[src/rtl/pipe_pkg.sv]
// Shared definitions for the pipeline hazard controller: stage indices,
// MEM-op bit positions, store-hold FSM states and per-stage stall/nop masks.
package pipe_pkg;

    localparam int STG_IF  = 0;
    localparam int STG_ID  = 1;
    localparam int STG_EX  = 2;
    localparam int STG_MEM = 3;
    localparam int STG_WB  = 4;
    localparam int NSTG    = 5;

    localparam int MEMRW_RD = 1;
    localparam int MEMRW_WR = 0;

    typedef enum logic [1:0] {
        S_IDLE = 2'd0,
        S_HOLD = 2'd1,
        S_DONE = 2'd2
    } hold_state_t;

    function automatic logic [NSTG-1:0] stg_bit(input int stg);
        logic [NSTG-1:0] one;
        one = 5'd1;
        return one << stg;
    endfunction

    localparam logic [NSTG-1:0] STALL_RAW = stg_bit(STG_IF) | stg_bit(STG_ID);
    localparam logic [NSTG-1:0] STALL_ALL = STALL_RAW | stg_bit(STG_EX) | stg_bit(STG_MEM) | stg_bit(STG_WB);
    localparam logic [NSTG-1:0] NOP_RAW   = stg_bit(STG_EX);
    localparam logic [NSTG-1:0] NOP_FLUSH = stg_bit(STG_ID) | stg_bit(STG_EX);

endpackage

[src/rtl/store_hold_fsm.sv]
// Holds the MEM stage for STORE_HOLD cycles per store, then waits for the
// store to actually leave MEM before it can recognise the next one.
module store_hold_fsm
    import pipe_pkg::*;
#(
    parameter int STORE_HOLD = 2
) (
    input  logic clk,
    input  logic rst,
    input  logic i_mem_wr,
    input  logic i_mem_stall_ext,
    output logic o_hold
);

    localparam int HW = (STORE_HOLD > 2) ? $clog2(STORE_HOLD) : 1;
    localparam logic [HW-1:0] HOLD_INIT = HW'((STORE_HOLD > 1) ? (STORE_HOLD - 1) : 0);
    localparam logic HOLD_EN = (STORE_HOLD > 0);
    localparam logic MULTI   = (STORE_HOLD > 1);

    hold_state_t   r_state;
    logic [HW-1:0] r_cnt;
    logic [HW-1:0] w_cnt_dec;

    assign w_cnt_dec = r_cnt - HW'(1);

    // State/count update; the IDLE cycle that sees the store is the first held cycle.
    always_ff @(posedge clk) begin
        if (!rst) begin
            r_state <= S_IDLE;
            r_cnt   <= '0;
        end else begin
            case (r_state)
                S_IDLE: begin
                    if (i_mem_wr && HOLD_EN) begin
                        r_cnt <= HOLD_INIT;
                        if (MULTI) begin
                            r_state <= S_HOLD;
                        end else begin
                            r_state <= S_DONE;
                        end
                    end
                end
                S_HOLD: begin
                    r_cnt <= w_cnt_dec;
                    if (w_cnt_dec == '0) begin
                        r_state <= S_DONE;
                    end
                end
                S_DONE: begin
                    if (!i_mem_stall_ext) begin
                        r_state <= S_IDLE;
                    end
                end
                default: begin
                    r_state <= S_IDLE;
                    r_cnt   <= '0;
                end
            endcase
        end
    end

    // Hold is visible in the same cycle the store reaches MEM.
    always_comb begin
        o_hold = ((r_state == S_IDLE) && i_mem_wr && HOLD_EN) || (r_state == S_HOLD);
    end

endmodule

[src/rtl/pipe_hazard_ctrl.sv]
// Stall/nop controller for the 5-stage pipeline: RAW detection, memory-wait and
// store-hold stalls, deferred branch flushes and saturating perf counters.
module pipe_hazard_ctrl
    import pipe_pkg::*;
#(
    parameter int NWR        = 3,
    parameter int REG_AW     = 5,
    parameter int FWD_EN     = 0,
    parameter int STORE_HOLD = 2,
    parameter int CNT_W      = 32
) (
    input  logic                  clk,
    input  logic                  rst,
    input  logic [REG_AW-1:0]     id_rs1,
    input  logic [REG_AW-1:0]     id_rs2,
    input  logic                  id_rs1_used,
    input  logic                  id_rs2_used,
    input  logic [NWR*REG_AW-1:0] wr_reg,
    input  logic [NWR-1:0]        wr_en,
    input  logic [NWR-1:0]        wr_is_load,
    input  logic                  branch_taken,
    input  logic                  iready_n,
    input  logic                  dready_n,
    input  logic                  dbusy,
    input  logic [1:0]            mem_rw,
    output logic [NSTG-1:0]       stall,
    output logic [NSTG-1:0]       nop,
    output logic [CNT_W-1:0]      stall_cnt,
    output logic [CNT_W-1:0]      flush_cnt
);

    logic [NWR-1:0]   w_match;
    logic             w_raw;
    logic             w_raw_eff;
    logic             w_hold;
    logic             w_mem_stall_ext;
    logic             w_mem_stall;
    logic             w_flush;
    logic             w_flush_apply;
    logic [NSTG-1:0]  w_stall;
    logic [NSTG-1:0]  w_nop;
    logic             w_unused;
    logic             r_flush_pend;
    logic [CNT_W-1:0] r_stall_cnt;
    logic [CNT_W-1:0] r_flush_cnt;

    // x0 is hard-wired zero, so a writer targeting it never creates a hazard.
    for (genvar k = 0; k < NWR; k++) begin : g_match
        logic [REG_AW-1:0] w_slot;
        assign w_slot     = wr_reg[k*REG_AW +: REG_AW];
        assign w_match[k] = wr_en[k] && (w_slot != '0) &&
                            ((id_rs1_used && (id_rs1 == w_slot)) ||
                             (id_rs2_used && (id_rs2 == w_slot)));
    end

    assign w_unused = ^wr_is_load;

    // With forwarding only a load in EX cannot be bypassed in time.
    always_comb begin
        if (FWD_EN != 0) begin
            w_raw = w_match[0] && wr_is_load[0];
        end else begin
            w_raw = |w_match;
        end
    end

    assign w_mem_stall_ext = iready_n || (dready_n && mem_rw[MEMRW_RD]) || dbusy;
    assign w_mem_stall     = w_mem_stall_ext || w_hold;
    assign w_flush         = branch_taken || r_flush_pend;
    assign w_flush_apply   = w_flush && !w_mem_stall;
    assign w_raw_eff       = w_raw && !w_flush;

    store_hold_fsm #(
        .STORE_HOLD (STORE_HOLD)
    ) u_store_hold (
        .clk             (clk),
        .rst             (rst),
        .i_mem_wr        (mem_rw[MEMRW_WR]),
        .i_mem_stall_ext (w_mem_stall_ext),
        .o_hold          (w_hold)
    );

    // Priority: memory stall, then flush, then RAW bubble.
    always_comb begin
        w_stall = 5'b00000;
        w_nop   = 5'b00000;
        if (!rst) begin
            w_stall = 5'b00000;
            w_nop   = 5'b00000;
        end else if (w_mem_stall) begin
            w_stall = STALL_ALL;
        end else if (w_flush) begin
            w_nop   = NOP_FLUSH;
        end else if (w_raw_eff) begin
            w_stall = STALL_RAW;
            w_nop   = NOP_RAW;
        end else begin
            w_stall = 5'b00000;
            w_nop   = 5'b00000;
        end
    end

    // Pending-flush latch and saturating performance counters.
    always_ff @(posedge clk) begin
        if (!rst) begin
            r_flush_pend <= 1'b0;
            r_stall_cnt  <= '0;
            r_flush_cnt  <= '0;
        end else begin
            r_flush_pend <= w_mem_stall && w_flush;
            if (w_stall[STG_IF] && (r_stall_cnt != {CNT_W{1'b1}})) begin
                r_stall_cnt <= r_stall_cnt + {{(CNT_W-1){1'b0}}, 1'b1};
            end
            if (w_flush_apply && (r_flush_cnt != {CNT_W{1'b1}})) begin
                r_flush_cnt <= r_flush_cnt + {{(CNT_W-1){1'b0}}, 1'b1};
            end
        end
    end

    assign stall     = w_stall;
    assign nop       = w_nop;
    assign stall_cnt = r_stall_cnt;
    assign flush_cnt = r_flush_cnt;

endmodule

[config.mk]
export PLATFORM = asap7
export DESIGN_NAME = pipe_hazard_ctrl
export DESIGN_NICKNAME = d
export VERILOG_FILES = /design/src/rtl/pipe_pkg.sv /design/src/rtl/store_hold_fsm.sv /design/src/rtl/pipe_hazard_ctrl.sv
export SDC_FILE = /design/constraint.sdc
export NUM_CORES = 1
export LEC_CHECK = 0
export BUFFER_PORTS_ARGS = -buffer_cell BUFx2_ASAP7_75t_R
export CORE_ASPECT_RATIO = 0.6
export CORE_UTILIZATION = 49
export CORNER = TC
export CTS_CLUSTER_DIAMETER = 25
export DETAILED_ROUTE_END_ITERATION = 8
export PLACE_DENSITY = 0.78
export SLEW_MARGIN = 0
export SYNTH_ARGS = -nofsm -noshare
export SYNTH_HDL_FRONTEND = slang
export SYNTH_HIERARCHICAL = 1
export SYNTH_MINIMUM_KEEP_SIZE = 0
export SYNTH_SLANG_ARGS = --single-unit
[constraint.sdc]
# times in ps, capacitances in fF
create_clock -name clk -period 390 [get_ports clk]
set_clock_uncertainty 5 [all_clocks]
set_input_delay 39 -clock clk [delete_from_list [all_inputs] [get_ports clk]]
set_output_delay 39 -clock clk [all_outputs]
set_load 5 [all_outputs]
==> run metrics, run 1 <==
status finished clean; Sw Ratio 24.5%; commonest non-fill, non-tap cell in the layout BUFx2; post-route setup TNS 0 ps; FILL cells 667; Period Utilization, post-route 98.5%; DPL Wire Length 969 um; overflow left after global routing 0; Worst-path clk slew 23 ps; Die Width 16.1 um; Final WS setup 5.93 ps; Final Critical Period 384 ps; Critical Path End Type register; drt first pass iters 4; FP Rows 31; Max-cap violations 0; Final Max Slew Viols 0; Hold WC Path Type in -> reg; root buf cell BUFx4; fin nets 649; port bufs 108; Mapped Cells 476; Max transition margin 69.0%; GP Congestion 0.574; post-cts hold buffer count 0; post-synth cell types 33; die area 169 um^2; Flop pwr share 45.7%; Starting Density 49.8%; FFs w/ async S/R, synth 0%; total CTS buffers 9; syn avg cell area 0.123 um^2; area grow syn2layout 23.1%; I/O pin total 115; Setup-failing EPs final 0; Antenna Nets Post-Route 0; CTS Sinks 68; first-pass GRT wire length 2.00 mm; Post-Layout Cell Count 675; Sw Pwr 113 uW; sequential cell area fraction in the yosys report 33.9%; Via density 7.08; Pint 347 uW; routed vias 4,782; Worst setup SP type register; # placed instances 656; DR iter-0 viols 184; H-tree level count 3; Residual DRC 0; die height 10.5 um; Core Region 118 um^2; largest net degree at the start of global routing 73; RSZ-0062 raised after global routing true; Min Hold Slack 8.65 ps; Data required, critical path 445 ps; YS warnings 33; critical path arrival 439 ps; ys flop type DFFHQNx1; drt total wl 1.25 mm; Power Dens Cells 6390 mW/mm^2; Max Fclk 2.60 GHz; CTS tree built; Cell Area, Synth 58.5 um^2; power share of the clock group 41.2%; proportion of layout cells with a drive suffix above 1 43.6%; Pleak 71.6 nW; Overall Global Routing Usage 9.03%; FF+latch count, synth 68; worst vdd ir 0.00201 V; later-pin clock latency in the skew report 64 ps; worst slew pin tran 99.1 ps; Worst Setup Path Type reg -> reg; most frequent cells in the layout BUFx2 (109), INVx1 (82), DFFHQNx1 (68); vias in the first global route 4,510; logic gate share of total power 13.1%; CTS Buffer Depth 2; final hold violations 0; Avg WL per Cell 1.86 um; worst slack, placed 14.5 ps; antenna cell count 0; critical path peak fanout 8; fin util 61.3%
## cells in the mapped netlist, types with 2 or more instances
cell / count / area (um^2)
INVx1: 82 / 3.59
DFFHQNx1: 68 / 19.8
AND3x1: 35 / 3.06
XNOR2x2: 33 / 5.29
AND2x2: 26 / 2.27
OR3x1: 25 / 2.19
OR4x1: 25 / 2.55
AO21x1: 23 / 2.01
BUFx2: 19 / 1.39
NAND2x1: 18 / 1.57
NOR2x1: 16 / 1.40
OA211x2: 16 / 1.87
OAI21x1: 15 / 1.75
OR5x1: 11 / 1.28
XOR2x2: 10 / 1.60
AND4x1: 9 / 0.919
OR2x2: 8 / 0.700
OA21x2: 6 / 0.612
AOI211x1: 5 / 0.875
AO31x2: 4 / 0.933
AND5x1: 3 / 0.350
AOI21x1: 3 / 0.350
BUFx3: 3 / 0.262
AOI22x1: 2 / 0.292
NAND3x1: 2 / 0.321
NOR3x1: 2 / 0.321
## what timing repair did
item	in CTS	in global routing
setup endpoints to repair	0	3
setup buffers	0	3
gates resized for setup	0	1
## per-layer routing
layer | wire length (um) | part of all wire [%] | vias to the layer above | track usage [%]
M6 | 0 | 0 | 0 | 0
M3 | 543 | 43 | 328 | 15.8
M2 | 528 | 42 | 2503 | 21.8
M7 | 0 | 0 | - | 0
M4 | 125 | 10 | 77 | 3.69
M5 | 57 | 4.5 | 0 | 2.99
M1 | - | - | 1874 | -
## power groups by stage
stage | Combinational (mW) | Clock (mW) | Sequential (mW)
2_1_floorplan | 0.0437 | 0 | 0.219
3_3_place_gp | 0.0590 | 0 | 0.219
3_5_place_dp | 0.0598 | 0 | 0.219
4_1_cts | 0.0599 | 0.191 | 0.210
5_1_grt | 0.0629 | 0.197 | 0.210
6_report | 0.0604 | 0.189 | 0.210
## layout make-up
class,count,area [um^2],share of cell area (%)
multi-input combinational,302,33.4,46.4
sequential,68,19.8,27.5
tie,3,0.131,0.182
clock buffer,13,2.07,2.88
inverter,83,3.65,5.06
clock inverter,3,0.248,0.344
tap,62,1.81,2.51
timing repair buffer,141,10.9,15.1
## logic make-up after synthesis
family                    Yosys count  share of synthesized area, %
DFF                                68                          33.9
xor gates and xnor gates           43                          11.8
AOI/OAI and AO/OA                  79                          16.2
buffers and inverters             105                          9.05
and+or+nand+nor                   180                          29.0
other                               1                        0.0748
## worst paths after layout
check             depth (start not counted)          start       endpoint  slack (ps)
setup / recovery                          8   flush_cnt[4]  flush_cnt[30]           6
hold reg to reg                           1  stall_cnt[31]  stall_cnt[31]          54
setup reg to reg                          8   flush_cnt[4]  flush_cnt[30]           6
hold / removal                            3   branch_taken   r_flush_pend           9
## critical path: stages (launching register included)
cell and delay, ps:
DFFHQNx1 64, OR5x1 73, OR4x1 47, OR4x1 49
BUFx3 26, NAND3x1 28, OR4x1 30, XNOR2x2 36
AND2x2 19
## metrics by stage
step	cell area, um^2	power [mW]
6_report	72.0	0.460
3_3_place_gp	69.4	0.278
5_1_grt	72.0	0.470
4_1_cts	71.7	0.461
2_1_floorplan	58.6	0.263
3_5_place_dp	69.4	0.279
## flip-flops by register name, indices dropped and copies added (netlist names)
signal and flops:
flush_cnt 32, r_flush_pend 1, stall_cnt 32, u_store_hold/r_cnt 1, u_store_hold/r_state 2
No activity file was read; power rests on OpenSTA's default activity.
==> run 2, diff against run 1 <==
Settings changed: CORE_UTILIZATION 49 to 55, MAX_ROUTING_LAYER set to M5, PLACE_DENSITY 0.78 to 0.83.
Clock period 390 ps to 378 ps, I/O delays scaled along.
==> run 2 against run 1 <==
Net effect: hold slack better by 4.1 ps; clock power is 14% lower; via count is 1.3% lower; utilization is 7.5 points higher; non-clock buffer count stayed put; sequential power is 3% higher; setup slack better by 2.3 ps; sequential cell count stayed put; clock-buffer cell count is 1 higher; final area is 0.67% lower; critical endpoint unchanged; largest cell class unchanged.
==> run metrics, run 2 (synthesis gave the netlist of run 1 again) <==
Worst-path clk slew 21 ps (was 23 ps); Core Region 104 um^2 (was 118 um^2); WP depth 8 (unchanged); Final Max Slew Viols 0 (unchanged); Max-cap violations 0 (unchanged); fin nets 649 (unchanged); H-tree level count 3 (unchanged); Power Dens Cells 6180 mW/mm^2 (was 6390 mW/mm^2); Hold WC Path Type in -> reg (unchanged); later-pin clock latency in the skew report 63 ps (was 64 ps); Max transition margin 70.2% (was 69.0%); DR iter-0 viols 130 (was 184); Min Hold Slack 12.8 ps (was 8.65 ps); root buf cell BUFx4 (unchanged); Post-Layout Cell Count 669 (was 675); area of the multi-input gates 33.4 um^2 (about the same); Final Critical Period 370 ps (was 384 ps); routed vias 4,722 (was 4,782); overflow left after global routing 0 (unchanged); die height 9.99 um (was 10.5 um); Worst path max stage delay 63 ps (was 73 ps); CTS Sinks 68 (unchanged); worst slew pin tran 95.4 ps (was 99.1 ps); final hold violations 0 (unchanged); fin util 68.8% (was 61.3%); Worst Reg-to-Reg Cells 8 (unchanged); Overall Global Routing Usage 13.1% (was 9.03%); Worst setup SP type register (unchanged); antenna cell count 0 (unchanged); post-cts hold buffer count 0 (unchanged); sequential cell area 19.8 um^2 (unchanged); status finished clean (unchanged); largest net degree at the start of global routing 73 (unchanged); I/O pin total 115 (unchanged); RSZ-0062 raised after global routing false (was true); Hold Path Depth 3 (unchanged); CTS Buffer Depth 2 (unchanged); worst vdd ir 0.00245 V (was 0.00201 V); cell mode on critical path OR4x1 (unchanged); drt total wl 1.24 mm (was 1.25 mm); Period Utilization, post-route 97.8% (was 98.5%); Pleak 71.2 nW (was 71.6 nW); Via density 7.06 (was 7.08); Die Width 15.3 um (was 16.1 um); drt first pass iters 4 (unchanged); Residual DRC 0 (unchanged); Critical Path End Type register (unchanged); Tot Pwr 442 uW (was 460 uW); Max Fclk 2.70 GHz (was 2.60 GHz); Antenna Nets Post-Route 0 (unchanged); area grow syn2layout 22.3% (was 23.1%); FP Rows 29 (was 31); proportion of layout cells with a drive suffix above 1 43.5% (was 43.6%); most frequent cells in the layout BUFx2 (109), INVx1 (82), DFFHQNx1 (68) (unchanged); DPL Wire Length 976 um (was 969 um); Worst path slowest cell DFFHQNx1 (was OR5x1); commonest non-fill, non-tap cell in the layout BUFx2 (unchanged); total CTS buffers 9 (unchanged); CP top delay family simple AND/OR/NAND/NOR gates (unchanged); die area 153 um^2 (was 169 um^2); CTS tree built (unchanged); first-pass GRT wire length 1.99 mm (was 2.00 mm); Setup-failing EPs final 0 (unchanged); critical path arrival 423 ps (was 439 ps); Data required, critical path 431 ps (was 445 ps); critical path peak fanout 4 (was 8); Starting Density 56.2% (was 49.8%); WP buf/inv 1 (unchanged); post-route setup TNS 0 ps (unchanged); Avg WL per Cell 1.85 um (was 1.86 um); FILL cells 547 (was 667); port bufs 108 (unchanged); # placed instances 654 (was 656); GP Congestion 0.632 (was 0.574); vias in the first global route 4,424 (was 4,510); Worst Setup Path Type reg -> reg (unchanged); CP Cell Sequence OR5x1 -> OR4x1 -> OR4x1 -> BUFx3 -> NAND3x1 -> OR4x1 -> XNOR2x2 -> AND2x2 (unchanged)
-- run 2: changes by cell type in the layout (fill, tap and decap cells not counted), sizes merged --
cell and delta:
BUF +1, INV -3
-- run 2: timing repair --
| item | 4_1_cts | 5_1_grt |
|---|---|---|
| resized for setup | 0 | 2 |
| setup buffers | 0 | 1 |
| setup endpoints to repair | 0 | 9 |
-- run 2: metal layers --
metal,routed length (um),GRT usage (%),up-vias
M1,-,-,1872
M2,518,25.1,2432
M3,518,17.4,337
M4,133,3.52,81
M5,68,3.58,0
M6,0,-,0
M7,0,-,-
-- run 2: cell type report --
cell class,instances,share of cell area [%]
multi-input cells,302,46.8
well taps,58,2.36
tie cells,3,0.183
inverters,83,5.10
repair buffers,141,15.3
flip-flops and latches,68,27.7
clock buffers,14,2.55
-- run 2: worst paths after layout --
check                startpoint  slack [ps]             to
setup / recovery  flush_cnt[17]           8  flush_cnt[30]
hold / removal     branch_taken          13   r_flush_pend
setup reg to reg  flush_cnt[17]           8  flush_cnt[30]
hold reg to reg   stall_cnt[31]          52  stall_cnt[31]
-- run 2: stage by stage --
step	area (um^2)	setup WS, ps
finish	71.5	8.27
global route	71.5	1.08
CTS	71.4	3.32
detailed placement	69.5	7.83
global placement	69.5	11.4
floorplan	58.6	1.92
-- run 2: where the power goes --
part	switching, mW	internal [mW]	total (mW)
Sequential	0.00190	0.215	0.217
Clock	0.0725	0.0900	0.162
Combinational	0.0314	0.0307	0.0622
-- run 2: worst min-delay path, stage by stage --
cell and delay [ps]:
BUFx2 17, OR2x2 23, AND3x1 16
==> run 3, diff against run 2 <==
Settings changed: RECOVER_POWER set to 50.
==> run 3 against run 2 <==
Net effect: sequential power about the same; via count up 0.74%; utilization down 0.20 points; routed wire length about the same; final cell count unchanged; die area unchanged; largest power group unchanged; sequential share of layout area up 0.079 points; global-route usage unchanged.
==> run metrics, run 3 (synthesis gave the netlist of run 1 again) <==
status finished clean (unchanged); vias in the first global route 4,424 (unchanged); Endpoint, Worst Hold r_flush_pend (unchanged); Hold WC Path Type in -> reg (unchanged); Tot Pwr 441 uW (was 442 uW); GP Congestion 0.632 (unchanged); worst vdd ir 0.00245 V (about the same); worst slew pin tran 101 ps (was 95.4 ps); Starting Density 56.2% (unchanged); Final Critical Period 367 ps (was 370 ps); M2 wire length 514 um (was 518 um); Max transition margin 68.3% (was 70.2%); fin area 71.3 um^2 (was 71.5 um^2); WP buf/inv 1 (unchanged); most frequent cells in the layout BUFx2 (122), INVx1 (83), DFFHQNx1 (68) (was BUFx2 (109), INVx1 (82), DFFHQNx1 (68)); CTS tree built (unchanged); final hold violations 0 (unchanged); flop2flop setup slack 11 ps (was 8 ps); Period Utilization, post-route 97.2% (was 97.8%); Worst-path clk slew 21 ps (about the same); area grow syn2layout 21.9% (was 22.3%); Worst path max stage delay 63 ps (about the same); commonest non-fill, non-tap cell in the layout BUFx2 (unchanged); Min Hold Slack 12.7 ps (was 12.8 ps); Residual DRC 0 (unchanged); critical path arrival 420 ps (was 423 ps); Power Dens Cells 6190 mW/mm^2 (was 6180 mW/mm^2); total CTS buffers 9 (unchanged); critical path peak fanout 4 (unchanged); proportion of layout cells with a drive suffix above 1 43.4% (was 43.5%); hold_sp branch_taken (unchanged); CP Cell Sequence OR5x1 -> OR4x1 -> OR4x1 -> BUFx3 -> NAND3x1 -> OR4x1 -> XNOR2x2 -> AND2x2 (unchanged); Avg WL per Cell 1.85 um (about the same); port bufs 108 (unchanged); fin nets 649 (unchanged); worst r2r dst flush_cnt[30] (unchanged); Via density 7.11 (was 7.06); Worst path slowest cell DFFHQNx1 (unchanged); Worst setup SP type register (unchanged); routed vias 4,757 (was 4,722); RSZ-0062 raised after global routing false (unchanged); Pleak 70.2 nW (was 71.2 nW); CTS Sinks 68 (unchanged); later-pin clock latency in the skew report 63 ps (about the same); M4 wire len 139 um (was 133 um); Max-cap violations 0 (unchanged); drt total wl 1.24 mm (about the same); first-pass GRT wire length 1.99 mm (unchanged); cell mode on critical path OR4x1 (unchanged); H-tree level count 3 (unchanged); worst r2r src flush_cnt[17] (unchanged); Worst Reg-to-Reg Cells 8 (unchanged); CP top delay family simple AND/OR/NAND/NOR gates (unchanged); drt first pass iters 4 (unchanged); Overall Global Routing Usage 13.1% (unchanged); DR WL M3 518 um (unchanged); Setup-failing EPs final 0 (unchanged); Hold Path Depth 3 (unchanged); I/O pin total 115 (unchanged); Critical Path End Type register (unchanged); Data required, critical path 431 ps (about the same); DPL Wire Length 976 um (unchanged); root buf cell BUFx4 (unchanged); die height 9.99 um (unchanged); DR iter-0 viols 122 (was 130); Max Fclk 2.72 GHz (was 2.70 GHz); largest net degree at the start of global routing 73 (unchanged); Worst Setup Path Type reg -> reg (unchanged); FP Rows 29 (unchanged); Final Max Slew Viols 0 (unchanged); die area 153 um^2 (unchanged); Die Width 15.3 um (unchanged); CTS Buffer Depth 2 (unchanged); post-route setup TNS 0 ps (unchanged); post-cts hold buffer count 0 (unchanged); antenna cell count 0 (unchanged); overflow left after global routing 0 (unchanged); Antenna Nets Post-Route 0 (unchanged); Placed Area 69.5 um^2 (unchanged); Core Region 104 um^2 (unchanged)
[run 3: cell count changes in the layout (fill, tap and decap cells not counted)]
cell | before | now
BUFx2 | 109 | 122
INVx1 | 82 | 83
BUFx3 | 31 | 18
INVx2 | 1 | 0
[run 3: power by group]
group | switching, mW | internal (mW) | total (mW)
combinational | 0.0315 | 0.0307 | 0.0622
sequential | 0.00183 | 0.215 | 0.217
clock | 0.0720 | 0.0900 | 0.162
[run 3: final cells by class]
cell class / count / area (um^2)
clock buffers: 14 / 1.82
fillers: 554 / 32.7
inverters: 83 / 3.63
multi-input cells: 302 / 33.4
flip-flops and latches: 68 / 19.8
well taps: 58 / 1.69
tie cells: 3 / 0.131
repair buffers: 141 / 10.8
[run 3: worst max path at each step]
stage               endpoint  cells after the start                    start
4_1_cts             stall[1]                      8  u_store_hold/r_state[0]
5_1_grt        flush_cnt[30]                      8            flush_cnt[17]
2_1_floorplan  stall_cnt[24]                      8             stall_cnt[0]
6_report       flush_cnt[30]                      8            flush_cnt[17]
3_5_place_dp    flush_cnt[2]                      7            flush_cnt[17]
3_3_place_gp    flush_cnt[2]                      7            flush_cnt[17]
[run 3: timing repair]
item                                    in CTS  in global routing
endpoints found under the setup margin       0                  9
gates resized for setup                      0                  2
setup buffers                                0                  1
[run 3: per-layer routing]
layer | track usage (%) | up-vias | share of wire [%]
M6 | - | 0 | 0
M3 | 17.4 | 347 | 42
M5 | 3.58 | 0 | 5.5
M4 | 3.52 | 79 | 11
M7 | - | - | 0
M1 | - | 1872 | -
M2 | 25.1 | 2459 | 41
[run 3: stage by stage]
step / util, % / cells / setup slack [ps]
after global placement: 66.8 / 654 / 11.4
after global routing: 68.6 / 669 / 1.09
after CTS: 68.6 / 668 / 3.32
final: 68.6 / 669 / 10.6
after floorplan: - / 478 / 1.92
after detailed placement: 66.8 / 654 / 7.83
[run 3: worst register-to-register path, stage delays in order (launching register included)]
cell,delay [ps]
DFFHQNx1,63
OR5x1,59
OR4x1,54
OR4x1,53
BUFx3,26
NAND3x1,21
OR4x1,28
XNOR2x2,36
AND2x2,19
